===== src/rtl/bcd2_seg_scan.sv =====
// Two-digit BCD to multiplexed 7-segment scanner.
// Takes one tear-free snapshot per frame, inserts anode dead time, can blank a leading zero, and keeps a sticky invalid-BCD flag.
module bcd2_seg_scan #(
    parameter int DIGIT_CYCLES = 25000,
    parameter int DEAD_CYCLES  = 250
) (
    input  logic       clki,
    input  logic       rs,
    input  logic [3:0] units,
    input  logic [3:0] tens,
    input  logic       blank_lz,
    output logic [6:0] seg,
    output logic [1:0] an,
    output logic       err,
    output logic       frame_tick
);

    localparam int CW = (DIGIT_CYCLES > 1) ? $clog2(DIGIT_CYCLES) : 1;
    localparam logic [CW-1:0] LAST_CNT = CW'(DIGIT_CYCLES - 1);
    localparam logic [CW-1:0] DEAD_LIM = CW'(DEAD_CYCLES);

    logic [CW-1:0] r_cnt;
    logic          r_slot;
    logic [3:0]    r_uQ;
    logic [3:0]    r_tQ;
    logic          r_blzQ;
    logic [6:0]    r_seg;
    logic [1:0]    r_an;
    logic          r_err;
    logic          r_tick;

    logic          w_capture;
    logic [6:0]    w_seg;
    logic [1:0]    w_an;

    function automatic logic [6:0] enc(input logic [3:0] d);
        logic [6:0] s;
        case (d)
            4'd0:    s = 7'h40;
            4'd1:    s = 7'h79;
            4'd2:    s = 7'h24;
            4'd3:    s = 7'h30;
            4'd4:    s = 7'h19;
            4'd5:    s = 7'h12;
            4'd6:    s = 7'h02;
            4'd7:    s = 7'h78;
            4'd8:    s = 7'h00;
            4'd9:    s = 7'h10;
            default: s = 7'h3F;
        endcase
        return s;
    endfunction

    assign w_capture = (r_slot == 1'b0) && (r_cnt == '0);

    // Next display value from the current slot position; a capture edge always sits in dead time.
    always_comb begin
        w_seg = 7'h7F;
        w_an  = 2'b11;
        if (r_cnt >= DEAD_LIM) begin
            if (!r_slot) begin
                w_an  = 2'b10;
                w_seg = enc(r_uQ);
            end else if (!(r_blzQ && (r_tQ == 4'd0))) begin
                w_an  = 2'b01;
                w_seg = enc(r_tQ);
            end
        end
    end

    always_ff @(posedge clki) begin
        if (!rs) begin
            r_cnt  <= '0;
            r_slot <= 1'b0;
            r_uQ   <= 4'd0;
            r_tQ   <= 4'd0;
            r_blzQ <= 1'b0;
            r_seg  <= 7'h7F;
            r_an   <= 2'b11;
            r_err  <= 1'b0;
            r_tick <= 1'b0;
        end else begin
            if (r_cnt == LAST_CNT) begin
                r_cnt  <= '0;
                r_slot <= ~r_slot;
            end else begin
                r_cnt <= r_cnt + 1'b1;
            end
            r_tick <= w_capture;
            if (w_capture) begin
                r_uQ   <= units;
                r_tQ   <= tens;
                r_blzQ <= blank_lz;
                if ((units > 4'd9) || (tens > 4'd9)) begin
                    r_err <= 1'b1;
                end
            end
            r_seg <= w_seg;
            r_an  <= w_an;
        end
    end

    assign seg        = r_seg;
    assign an         = r_an;
    assign err        = r_err;
    assign frame_tick = r_tick;

endmodule


===== config.mk =====
export PLATFORM = ihp-sg13g2
export DESIGN_NAME = bcd2_seg_scan
export DESIGN_NICKNAME = d
export VERILOG_FILES = /design/src/rtl/bcd2_seg_scan.sv
export SDC_FILE = /design/constraint.sdc
export NUM_CORES = 1
export LEC_CHECK = 0
export BUFFER_PORTS_ARGS = -buffer_cell sg13g2_buf_2
export CORE_MARGIN = 25
export CORE_UTILIZATION = 40
export CTS_BUF_LIST = sg13g2_buf_16
export DETAILED_ROUTE_END_ITERATION = 8
export SYNTH_ARGS = -nofsm -noshare
export SYNTH_HDL_FRONTEND = slang
export SYNTH_SLANG_ARGS = --single-unit

===== constraint.sdc =====
create_clock -name clki -period 1.3 [get_ports clki]
set_clock_uncertainty 0.05 [all_clocks]
set_input_delay 0.065 -clock clki [delete_from_list [all_inputs] [get_ports clki]]
set_output_delay 0.065 -clock clki [all_outputs]
set_load 0.02 [all_outputs]

==> out/metrics.cfg, run 1 <==
[worst_hold_path]
hold_depth=3
min_path_type=in -> reg
worstHoldStart=blank_lz
hold_end=r_blzQ

[clock_tree]
clk_latency_ns=0.16
cts_buffers=9
clk_pin_slew_ns=0.02
clock_path_buffers=2
clock_sinks=50
h-tree-depth=3
cts_tree=done
root_buffer=buf_16

[synth]
synth-seq-cells=50
synth.area.top_cells=dfrbpq_1 (51%), nor2_1 (5.5%), nand2_1 (5.1%)
synth_area_per_cell_um2=16.3
yosys.area.top_type_share=0.505
synthesis.instances=298
yosysWarningCount=1
synthDominantAreaCellType=dfrbpq_1
yosysSeqAreaShare=0.505
yosys_most_used_dff=dfrbpq_1
synth.distinct_cells=31
synthesis.area_um2=4850

[sta]
rsz0062_at_grt=true
setup_ws_ns=0.0807
hold_viol_final=0
finalCritPeriodShare=0.938
fmax_mhz=820
worst_slew_pin_slew_ns=0.188
period_minus_slack_ns=1.22
slew_violations=0
drv_fanout=0
setup_viol=0
whs_ns=0.0212
tns_ns=0
max-slew-margin-rel=0.925

[critical_path]
cp_max_fo=3
reg2reg_to=r_cnt[14]
startpoint_type=flop
cp.arrival_ns=1.21
rr_worst_depth=7
reg2reg_slack_ns=0.08
worstSetupPathType=reg -> reg
critPathCaptureType=flop
timing.rr.start=r_cnt[7]
worstPathRequired_ns=1.29

[routing]
wl_per_cell_um=20.5
remaining_drc_errors=0
drt-pass1-iter-count=4
final_antenna_net_count=0
wirelength_um=8380
drt-vias-per-instance=5.46
vias=2228
drt_iter0_drc=141

[placed_design]
port_buffers=21
place_ws_ns=0.0172
dp.cells=388
dpl.hpwl_um=6500
place_congestion=0.496
postPlaceCellArea_um2=5500

[final_layout]
final_cell_area_um2=6030
syn2layout_area_growth_pct=24.2
stdcell_count=408
seqCellArea_um2=2450
final_common_cell=tiehi
fill_cells=671
diodes=0
utilization=0.520
fin_nets=415
multi_input_area_um2=2100
final_cell_mix=tiehi (50), dfrbpq_1 (49), inv_1 (37), nor2_1 (37), nand2_1 (33)
drive_above_1_share=0.147

[die]
start_util=0.419
taps=0
die_h_um=160
ioPinCount=22
die_w_um=160
row_count=28
core_um2=11600
die_area_um2=25600

[global_route]
track_usage=0.0469
grt_pass1_vias=2292
grt_first_pass_wirelength_um=13700
grt_overflow=0
antenna_found_initial=0
grt_start_max_net_pins=9

[power_and_ir_drop]
clkPwrFrac=0.362
peakVddDrop_mv=6.73
power_density_nw_per_um2=680
power_mw=4.10
power_switching_mw=0.739
p_sw_frac=0.180
comb_power_share=0.099
seqPwrFrac=0.539
power.leakage_nw=376
p_int_mw=3.36

[outcome]
outcome=completed

[flow_run]
max_cap_viol_count=0

==> cell usage after synthesis, drive strengths merged (8+ instances only) <==
cell type,n
a221oi,8
xor2,14
o21ai,24
mux2,10
nor2,38
buf,12
nand3,10
inv,31
nand2,35
a21oi,16
dfrbpq,50
nor3,10
a22oi,11
==> layout make-up <==
cell class,instances,area share
Clock inverter,6,0.00542
Inverter,31,0.0280
Multi-Input combinational cell,204,0.349
Timing Repair Buffer,58,0.0828
Sequential cell,50,0.407
Clock buffer,9,0.0678
Tie cell,50,0.0602
==> worst max-delay path, cell delays in order (launching register included) <==
cell and delay [ns]:
dfrbpq_1 0.20, buf_1 0.12, nand3_1 0.12, buf_2 0.12
nor4_2 0.17, nand3_1 0.13, xor2_1 0.12, nor2_1 0.06
==> metal layers <==
metal	vias up	wire length, µm	track usage
Metal3	34	3860	0.0744
Metal5	-	0	0
Metal1	1214	-	-
Metal2	980	4370	0.118
Metal4	0	156	0
==> worst max path at each step <==
stage / slack, ns / depth (start not counted) / endpoint / from
2_1_floorplan: 0.08 / 7 / flop / r_cnt[0]
3_3_place_gp: 0.07 / 6 / r_cnt[14] / r_cnt[0]
3_5_place_dp: 0.02 / 6 / r_cnt[11] / r_cnt[0]
4_1_cts: 0.002 / 6 / r_cnt[11] / r_cnt[7]
5_1_grt: -0.02 / 7 / r_cnt[14] / r_cnt[7]
6_report: 0.08 / 7 / r_cnt[14] / r_cnt[7]
==> power groups by stage <==
stage / clock, mW / sequential (mW) / combinational [mW]
after floorplan: 0 / 2.21 / 0.307
after global placement: 0 / 2.22 / 0.387
after detailed placement: 0 / 2.22 / 0.392
after CTS: 1.51 / 2.21 / 0.394
after global routing: 1.58 / 2.22 / 0.455
final: 1.48 / 2.21 / 0.406
==> cells by family after synthesis <==
family	synth area share
multiplexers	0.0389
AO/OA/AOI/OAI	0.136
AND/OR/NAND/NOR	0.198
XOR/XNOR	0.0569
other	0.00150
flip-flops	0.505
buffers and inverters	0.0644
==> timing repair <==
action / 4_1_cts / 5_1_grt
resized for setup: 0 / 10
setup buffers: 0 / 5
hold endpoints to repair: 0 / 0
hold buffers: 0 / 0
endpoints found under the setup margin: 0 / 29
(Power assumes the default switching activity.)
==> run 2: changes to the inputs <==
Settings changed: ABC_AREA set to 1.
==> run 2 against run 1 <==
Effect of this change:
- combinational power is 21% lower
- register-to-register slack got worse by 0.06 ns
- synthesized cell count decreased by 12%
- highest routed layer unchanged
- synthesized area decreased by 13%
- count of clock-buffer cells in the layout stayed put
- core utilization is 3.4 points higher
- sequential share of layout area rose by 3.5 points
- cell count shrank 6.4%
- non-clock buffer count rose by 2
==> out/metrics.cfg, run 2 <==
[flow_run]
max_cap_viol_count=0  ; unchanged

[routing]
remaining_drc_errors=0  ; unchanged
wl_metal2_um=3090  ; -29%
vias=1807  ; -19%
wirelength_um=6390  ; -24%
wl_per_cell_um=16.7  ; -19%
drt_iter0_drc=81  ; -43%
drt-vias-per-instance=4.73  ; -13%
final_antenna_net_count=0  ; unchanged
drt-pass1-iter-count=4  ; unchanged
routed-wl-metal4_um=76  ; -51%
wl_metal3_um=3230  ; -16%

[final_layout]
fin_nets=389  ; -6.3%
drive_above_1_share=0.236  ; +0.0885
final_cell_mix=inv_1 (50), tiehi (50), dfrbpq_1 (45)
syn2layout_area_growth_pct=31.5
diodes=0  ; unchanged

[worst_hold_path]
hold_depth=3  ; unchanged
min_path_type=in -> reg

[sta]
tns_ns=0  ; unchanged
setup_viol=0  ; unchanged
rsz0062_at_grt=true
fmax_mhz=782  ; -4.7%
period_minus_slack_ns=1.28  ; +0.0598 ns
hold_viol_final=0  ; unchanged
finalCritPeriodShare=0.984  ; +0.0460
whs_ns=0.0247  ; +0.00351 ns
worst_slew_pin_slew_ns=0.225  ; +0.0370 ns
slew_violations=0  ; unchanged
max-slew-margin-rel=0.910  ; -0.0147
drv_fanout=0  ; unchanged

[power_and_ir_drop]
clkPwrFrac=0.364  ; +0.002
comb_power_share=0.080  ; -0.019
p_int_mw=3.37  ; +0.48%
peakVddDrop_mv=6.26  ; -7.1%
p_sw_frac=0.166  ; -0.0146
power_switching_mw=0.670  ; -9.3%
seqPwrFrac=0.556  ; +0.017
power.leakage_nw=314  ; -17%
power_density_nw_per_um2=726  ; +6.8%

[clock_tree]
clk_pin_slew_ns=0.02  ; about the same
cts_buffers=9  ; unchanged
h-tree-depth=3  ; unchanged
clock_path_buffers=2  ; unchanged
postCtsHoldBufs=0  ; unchanged
root_buffer=buf_16
cts_tree=done
clk_latency_ns=0.16  ; about the same
clock_sinks=50  ; unchanged

[die]
core_um2=10000  ; -13%
row_count=26  ; -7.1%
die_w_um=153  ; -4.5%
taps=0  ; unchanged
die_area_um2=23400  ; -8.8%
start_util=0.421  ; +0.00257
ioPinCount=22  ; unchanged
die_h_um=153  ; -4.5%

[synth]
yosys-top-cells-count=dfrbpq_1 (50), inv_1 (47), nand2_1 (28), nor2_1 (21), nand3_1 (20)
synth-seq-cells=50  ; unchanged
yosysMostFrequentCell=dfrbpq_1
synth_area_per_cell_um2=16.2  ; -0.35%
yosys.area.top_type_share=0.579  ; +0.0736
synth_comb_area_leader=simple AND/OR/NAND/NOR gates
synth.area.top_cells=dfrbpq_1 (58%), inv_1 (6.0%), nand2_1 (4.8%)
yosys_most_used_dff=dfrbpq_1
synthSimpleGateAreaFrac=0.273  ; +0.0751
synthMuxAreaShare=0  ; -0.0389
synth-xor-area-share=0.00686  ; -0.0500
synth.distinct_cells=26  ; -16%
yosysWarningCount=1  ; unchanged
yosysSeqAreaShare=0.579  ; +0.0736
synthesis.instances=261  ; -12%
synthDominantAreaCellType=dfrbpq_1
synth-compound-area-share=0.0604  ; -0.0753
synthesis.area_um2=4230  ; -13%

[global_route]
track_usage=0.0396  ; -0.00729
antenna_found_initial=0  ; unchanged
grt_first_pass_wirelength_um=10400  ; -24%
grt_start_max_net_pins=9  ; unchanged
grt_overflow=0  ; unchanged
grt_pass1_vias=1865  ; -19%

[outcome]
outcome=completed

[critical_path]
cp.arrival_ns=1.26  ; +0.05 ns
critPathCaptureType=flop
rr_worst_depth=9  ; +2
startpoint_type=flop
worstSetupPathType=reg -> reg
worstPathRequired_ns=1.28  ; about the same
cp_max_fo=4  ; +1

[placed_design]
port_buffers=21  ; unchanged
place_congestion=0.491  ; -0.87%
dpl.hpwl_um=4910  ; -24%

run 2: worst max-delay path: stages, from the launching register on:
cell and delay, ns:
dfrbpq_2 0.20, nor3_2 0.11, nor2b_2 0.14, nand2_2 0.09, buf_1 0.10, nand2_1 0.04, nand3_1 0.15, nor2_2 0.11
nor2_2 0.06, o21ai_1 0.09
run 2: path summary, 6_finish.rpt:
path / startpoint / endpoint / slack (ns)
worst max-delay path: r_cnt[3] / flop / 0.02
worst min-delay path: rs / r_blzQ / 0.02
worst max register to register: r_cnt[3] / flop / 0.02
worst min register to register: flop / seg[4] / 0.23
run 2: final cells by class:
class | instances | area, µm²
flip-flops and latches | 50 | 2460
clock buffers | 9 | 408
multi-input cells | 154 | 1480
clock inverters | 6 | 32.7
fillers | 554 | 4480
repair buffers | 60 | 523
tie cells | 50 | 363
inverters | 53 | 305
run 2: routing by layer:
metal / global-route usage / part of all wire
Metal5: 0 / 0
Metal4: 0 / 0.012
Metal3: 0.0721 / 0.50
Metal2: 0.0878 / 0.48
run 2: timing repair:
item                                    4_1_cts  5_1_grt
setup buffers                                 1       13
gates resized for setup                       1       22
endpoints found under the setup margin       12       25
pin swaps                                     1       13
run 2: cells by family after synthesis:
kind of cell | after synthesis
AND/OR/NAND/NOR | 126
other | 1
AO/OA/AOI/OAI | 26
XOR/XNOR | 2
flip-flops | 50
buffers and inverters | 56
run 2: power groups by stage:
stage / clock network [mW] / registers (mW) / logic, mW
floorplan: 0 / 2.26 / 0.217
global placement: 0 / 2.26 / 0.285
detailed placement: 0 / 2.27 / 0.287
CTS: 1.51 / 2.25 / 0.291
global route: 1.57 / 2.26 / 0.364
finish: 1.47 / 2.25 / 0.322
run 2: stage by stage:
stage / setup slack (ns) / cells / cell area (µm²) / total power, mW / utilization
detailed placement: -0.0357 / 353 / 4940 / 2.55 / 0.492
floorplan: 0.0868 / 310 / 4590 / 2.47 / -
CTS: 0.00499 / 369 / 5400 / 4.05 / 0.537
finish: 0.0209 / 382 / 5570 / 4.04 / 0.554
global placement: -0.0436 / 353 / 4940 / 2.55 / 0.492
global route: -0.0757 / 382 / 5570 / 4.19 / 0.554
==> run 3: changes to the inputs <==
Settings changed: PLACE_DENSITY set to 0.66.
==> run 3 against run 2 <==
Effect of this change:
- clock power hardly changed
- hold slack better by 0.052 ns
- count of clock-buffer cells in the layout stayed put
- wire length is 8.5% higher
- global-route usage is 0.21 points higher
- final area is 0.78% higher
- sequential share of layout area is 0.34 points lower
- core utilization is 0.43 points higher
- critical path depth is 1 higher
- register-to-register slack hardly changed
- sequential power hardly changed
- critical path type unchanged
- largest cell class unchanged
- largest power group unchanged
- highest routed layer unchanged
==> out/metrics.cfg, run 3 (synthesis gave the netlist of run 2 again) <==
[outcome]
outcome=completed

[clock_tree]
root_buffer=buf_16
clk_pin_slew_ns=0.02  ; about the same
clock_sinks=50  ; unchanged
cts_tree=done
cts_buffers=9  ; unchanged
clk_latency_ns=0.16  ; about the same
h-tree-depth=3  ; unchanged
postCtsHoldBufs=0  ; unchanged
clock_path_buffers=2  ; unchanged

[routing]
vias=1840  ; +1.8%
wirelength_um=6930  ; +8.5%
wl_metal3_um=3060  ; -5.2%
wl_metal2_um=3780  ; +23%
drt_iter0_drc=87  ; +7.4%
drt-vias-per-instance=4.85  ; +2.6%
drt-pass1-iter-count=4  ; unchanged
wl_per_cell_um=18.3  ; +9.3%
remaining_drc_errors=0  ; unchanged
routed-wl-metal4_um=87  ; +14%
final_antenna_net_count=0  ; unchanged

[critical_path]
max_stage_delay_ns=0.18  ; -0.02 ns
worstPathCellList=nor2_1 -> nand2_1 -> nor2_2 -> buf_8 -> nand3_1 -> nand3_1 -> nor2_2 -> nor2_2 -> nand2_1 -> nand2_1
cp_max_fo=6  ; +2
cp_num_buf_inv=1  ; unchanged
worstSetupPathType=reg -> reg
cp.arrival_ns=1.28  ; +0.02 ns
cpMaxStageDelayCell=dfrbpq_1
startpoint_type=flop
crit_family=simple AND/OR/NAND/NOR gates
critPathCaptureType=flop
worstPathRequired_ns=1.29  ; about the same

[die]
row_count=26  ; unchanged
die_w_um=153  ; unchanged
taps=0  ; unchanged
die_h_um=153  ; unchanged
start_util=0.421  ; unchanged
core_um2=10000  ; unchanged
die_area_um2=23400  ; unchanged
ioPinCount=22  ; unchanged

[final_layout]
diodes=0  ; unchanged
drive_above_1_share=0.245  ; +0.00978
fin_nets=386  ; -0.77%
syn2layout_area_growth_pct=32.6
stdcell_count=379  ; -0.79%
final_cell_mix=inv_1 (50), tiehi (50), dfrbpq_1 (45)
fill_cells=554  ; unchanged

[power_and_ir_drop]
power_switching_mw=0.678  ; +1.1%
p_int_mw=3.38  ; about the same
clkPwrFrac=0.364  ; about the same
power.leakage_nw=308  ; -1.8%
p_sw_frac=0.167  ; +0.00141
seqPwrFrac=0.555  ; about the same
peakVddDrop_mv=8.91  ; +42%
power_density_nw_per_um2=723  ; -0.53%
power_mw=4.05  ; +0.25%
comb_power_share=0.081  ; about the same

[sta]
drv_fanout=0  ; unchanged
whs_ns=0.0766  ; +0.0520 ns
max-slew-margin-rel=0.923  ; +0.0129
fmax_mhz=781  ; -0.15%
finalCritPeriodShare=0.985  ; +0.00146
worst_slew_pin_slew_ns=0.192  ; -0.0324 ns
setup_viol=0  ; unchanged
slew_violations=0  ; unchanged
period_minus_slack_ns=1.28  ; +0.00190 ns
rsz0062_at_grt=true
hold_viol_final=0  ; unchanged

[global_route]
grt_start_max_net_pins=9  ; unchanged
grt_overflow=0  ; unchanged
grt_pass1_vias=1879  ; +0.75%
track_usage=0.0417  ; +0.00211
antenna_found_initial=0  ; unchanged
grt_first_pass_wirelength_um=11000  ; +5.5%

[worst_hold_path]
min_path_type=in -> reg

[flow_run]
max_cap_viol_count=0  ; unchanged

[placed_design]
port_buffers=21  ; unchanged
dpl.hpwl_um=5170  ; +5.3%
dp.cells=349  ; -1.1%
place_congestion=0.513  ; +4.3%

run 3: cell types whose count changed in the layout (fill, tap and decap cells not counted), sizes merged:
| cell | delta |
|---|---|
| buf | -3 |
run 3: through the flow:
stage                     setup TNS [ns]  worst slack, ns  cell area (µm²)   util
after floorplan                        0           0.0868             4590      -
after global placement          -0.00815         -0.00815             4950  0.492
after detailed placement         -0.0339          -0.0119             4950  0.492
after CTS                              0          0.00477             5410  0.538
after global routing               -1.10          -0.0906             5610  0.559
final                                  0           0.0190             5610  0.559
run 3: worst min-delay path, cell delays in order:
cell	delay (ns)
buf_2	0.06
o21ai_1	0.09
a21oi_1	0.03
run 3: cell type report:
| cell class | instances | area, µm² | area share |
|---|---|---|---|
| tie | 50 | 363 | 0.0647 |
| multi-input combinational | 154 | 1500 | 0.267 |
| sequential | 50 | 2460 | 0.438 |
| inverter | 53 | 305 | 0.0543 |
| clock buffer | 9 | 408 | 0.0727 |
| clock inverter | 6 | 32.7 | 0.00582 |
| timing repair buffer | 57 | 546 | 0.0973 |
run 3: final timing paths:
| check | depth (start not counted) | start | slack [ns] | to |
|---|---|---|---|---|
| setup / recovery | 10 | r_cnt[8] | 0.02 | flop |
| hold / removal | 3 | blank_lz | 0.08 | r_blzQ |
| setup reg to reg | 10 | r_cnt[8] | 0.02 | flop |
| hold reg to reg | 1 | r_cnt[0] | 0.22 | r_cnt[0] |
run 3: repair_timing:
| action | in CTS | in global routing |
|---|---|---|
| pin swaps | 0 | 14 |
| setup endpoints to repair | 8 | 33 |
| resized for setup | 1 | 22 |
| endpoints found under the hold margin | 0 | 0 |
| setup buffers | 1 | 14 |
run 3: power groups by stage:
stage                     logic [mW]  registers, mW  clock network (mW)
after floorplan                0.217           2.26                   0
after global placement         0.291           2.26                   0
after detailed placement       0.294           2.26                   0
after CTS                      0.301           2.25                1.50
after global routing           0.371           2.26                1.56
final                          0.330           2.25                1.47
run 3: metal layers:
layer	vias to the layer above	global-route usage	share of wire
Metal1	1042	-	-
Metal4	0	0	0.013
Metal2	784	0.104	0.55
Metal3	14	0.0668	0.44
Metal5	-	0	0
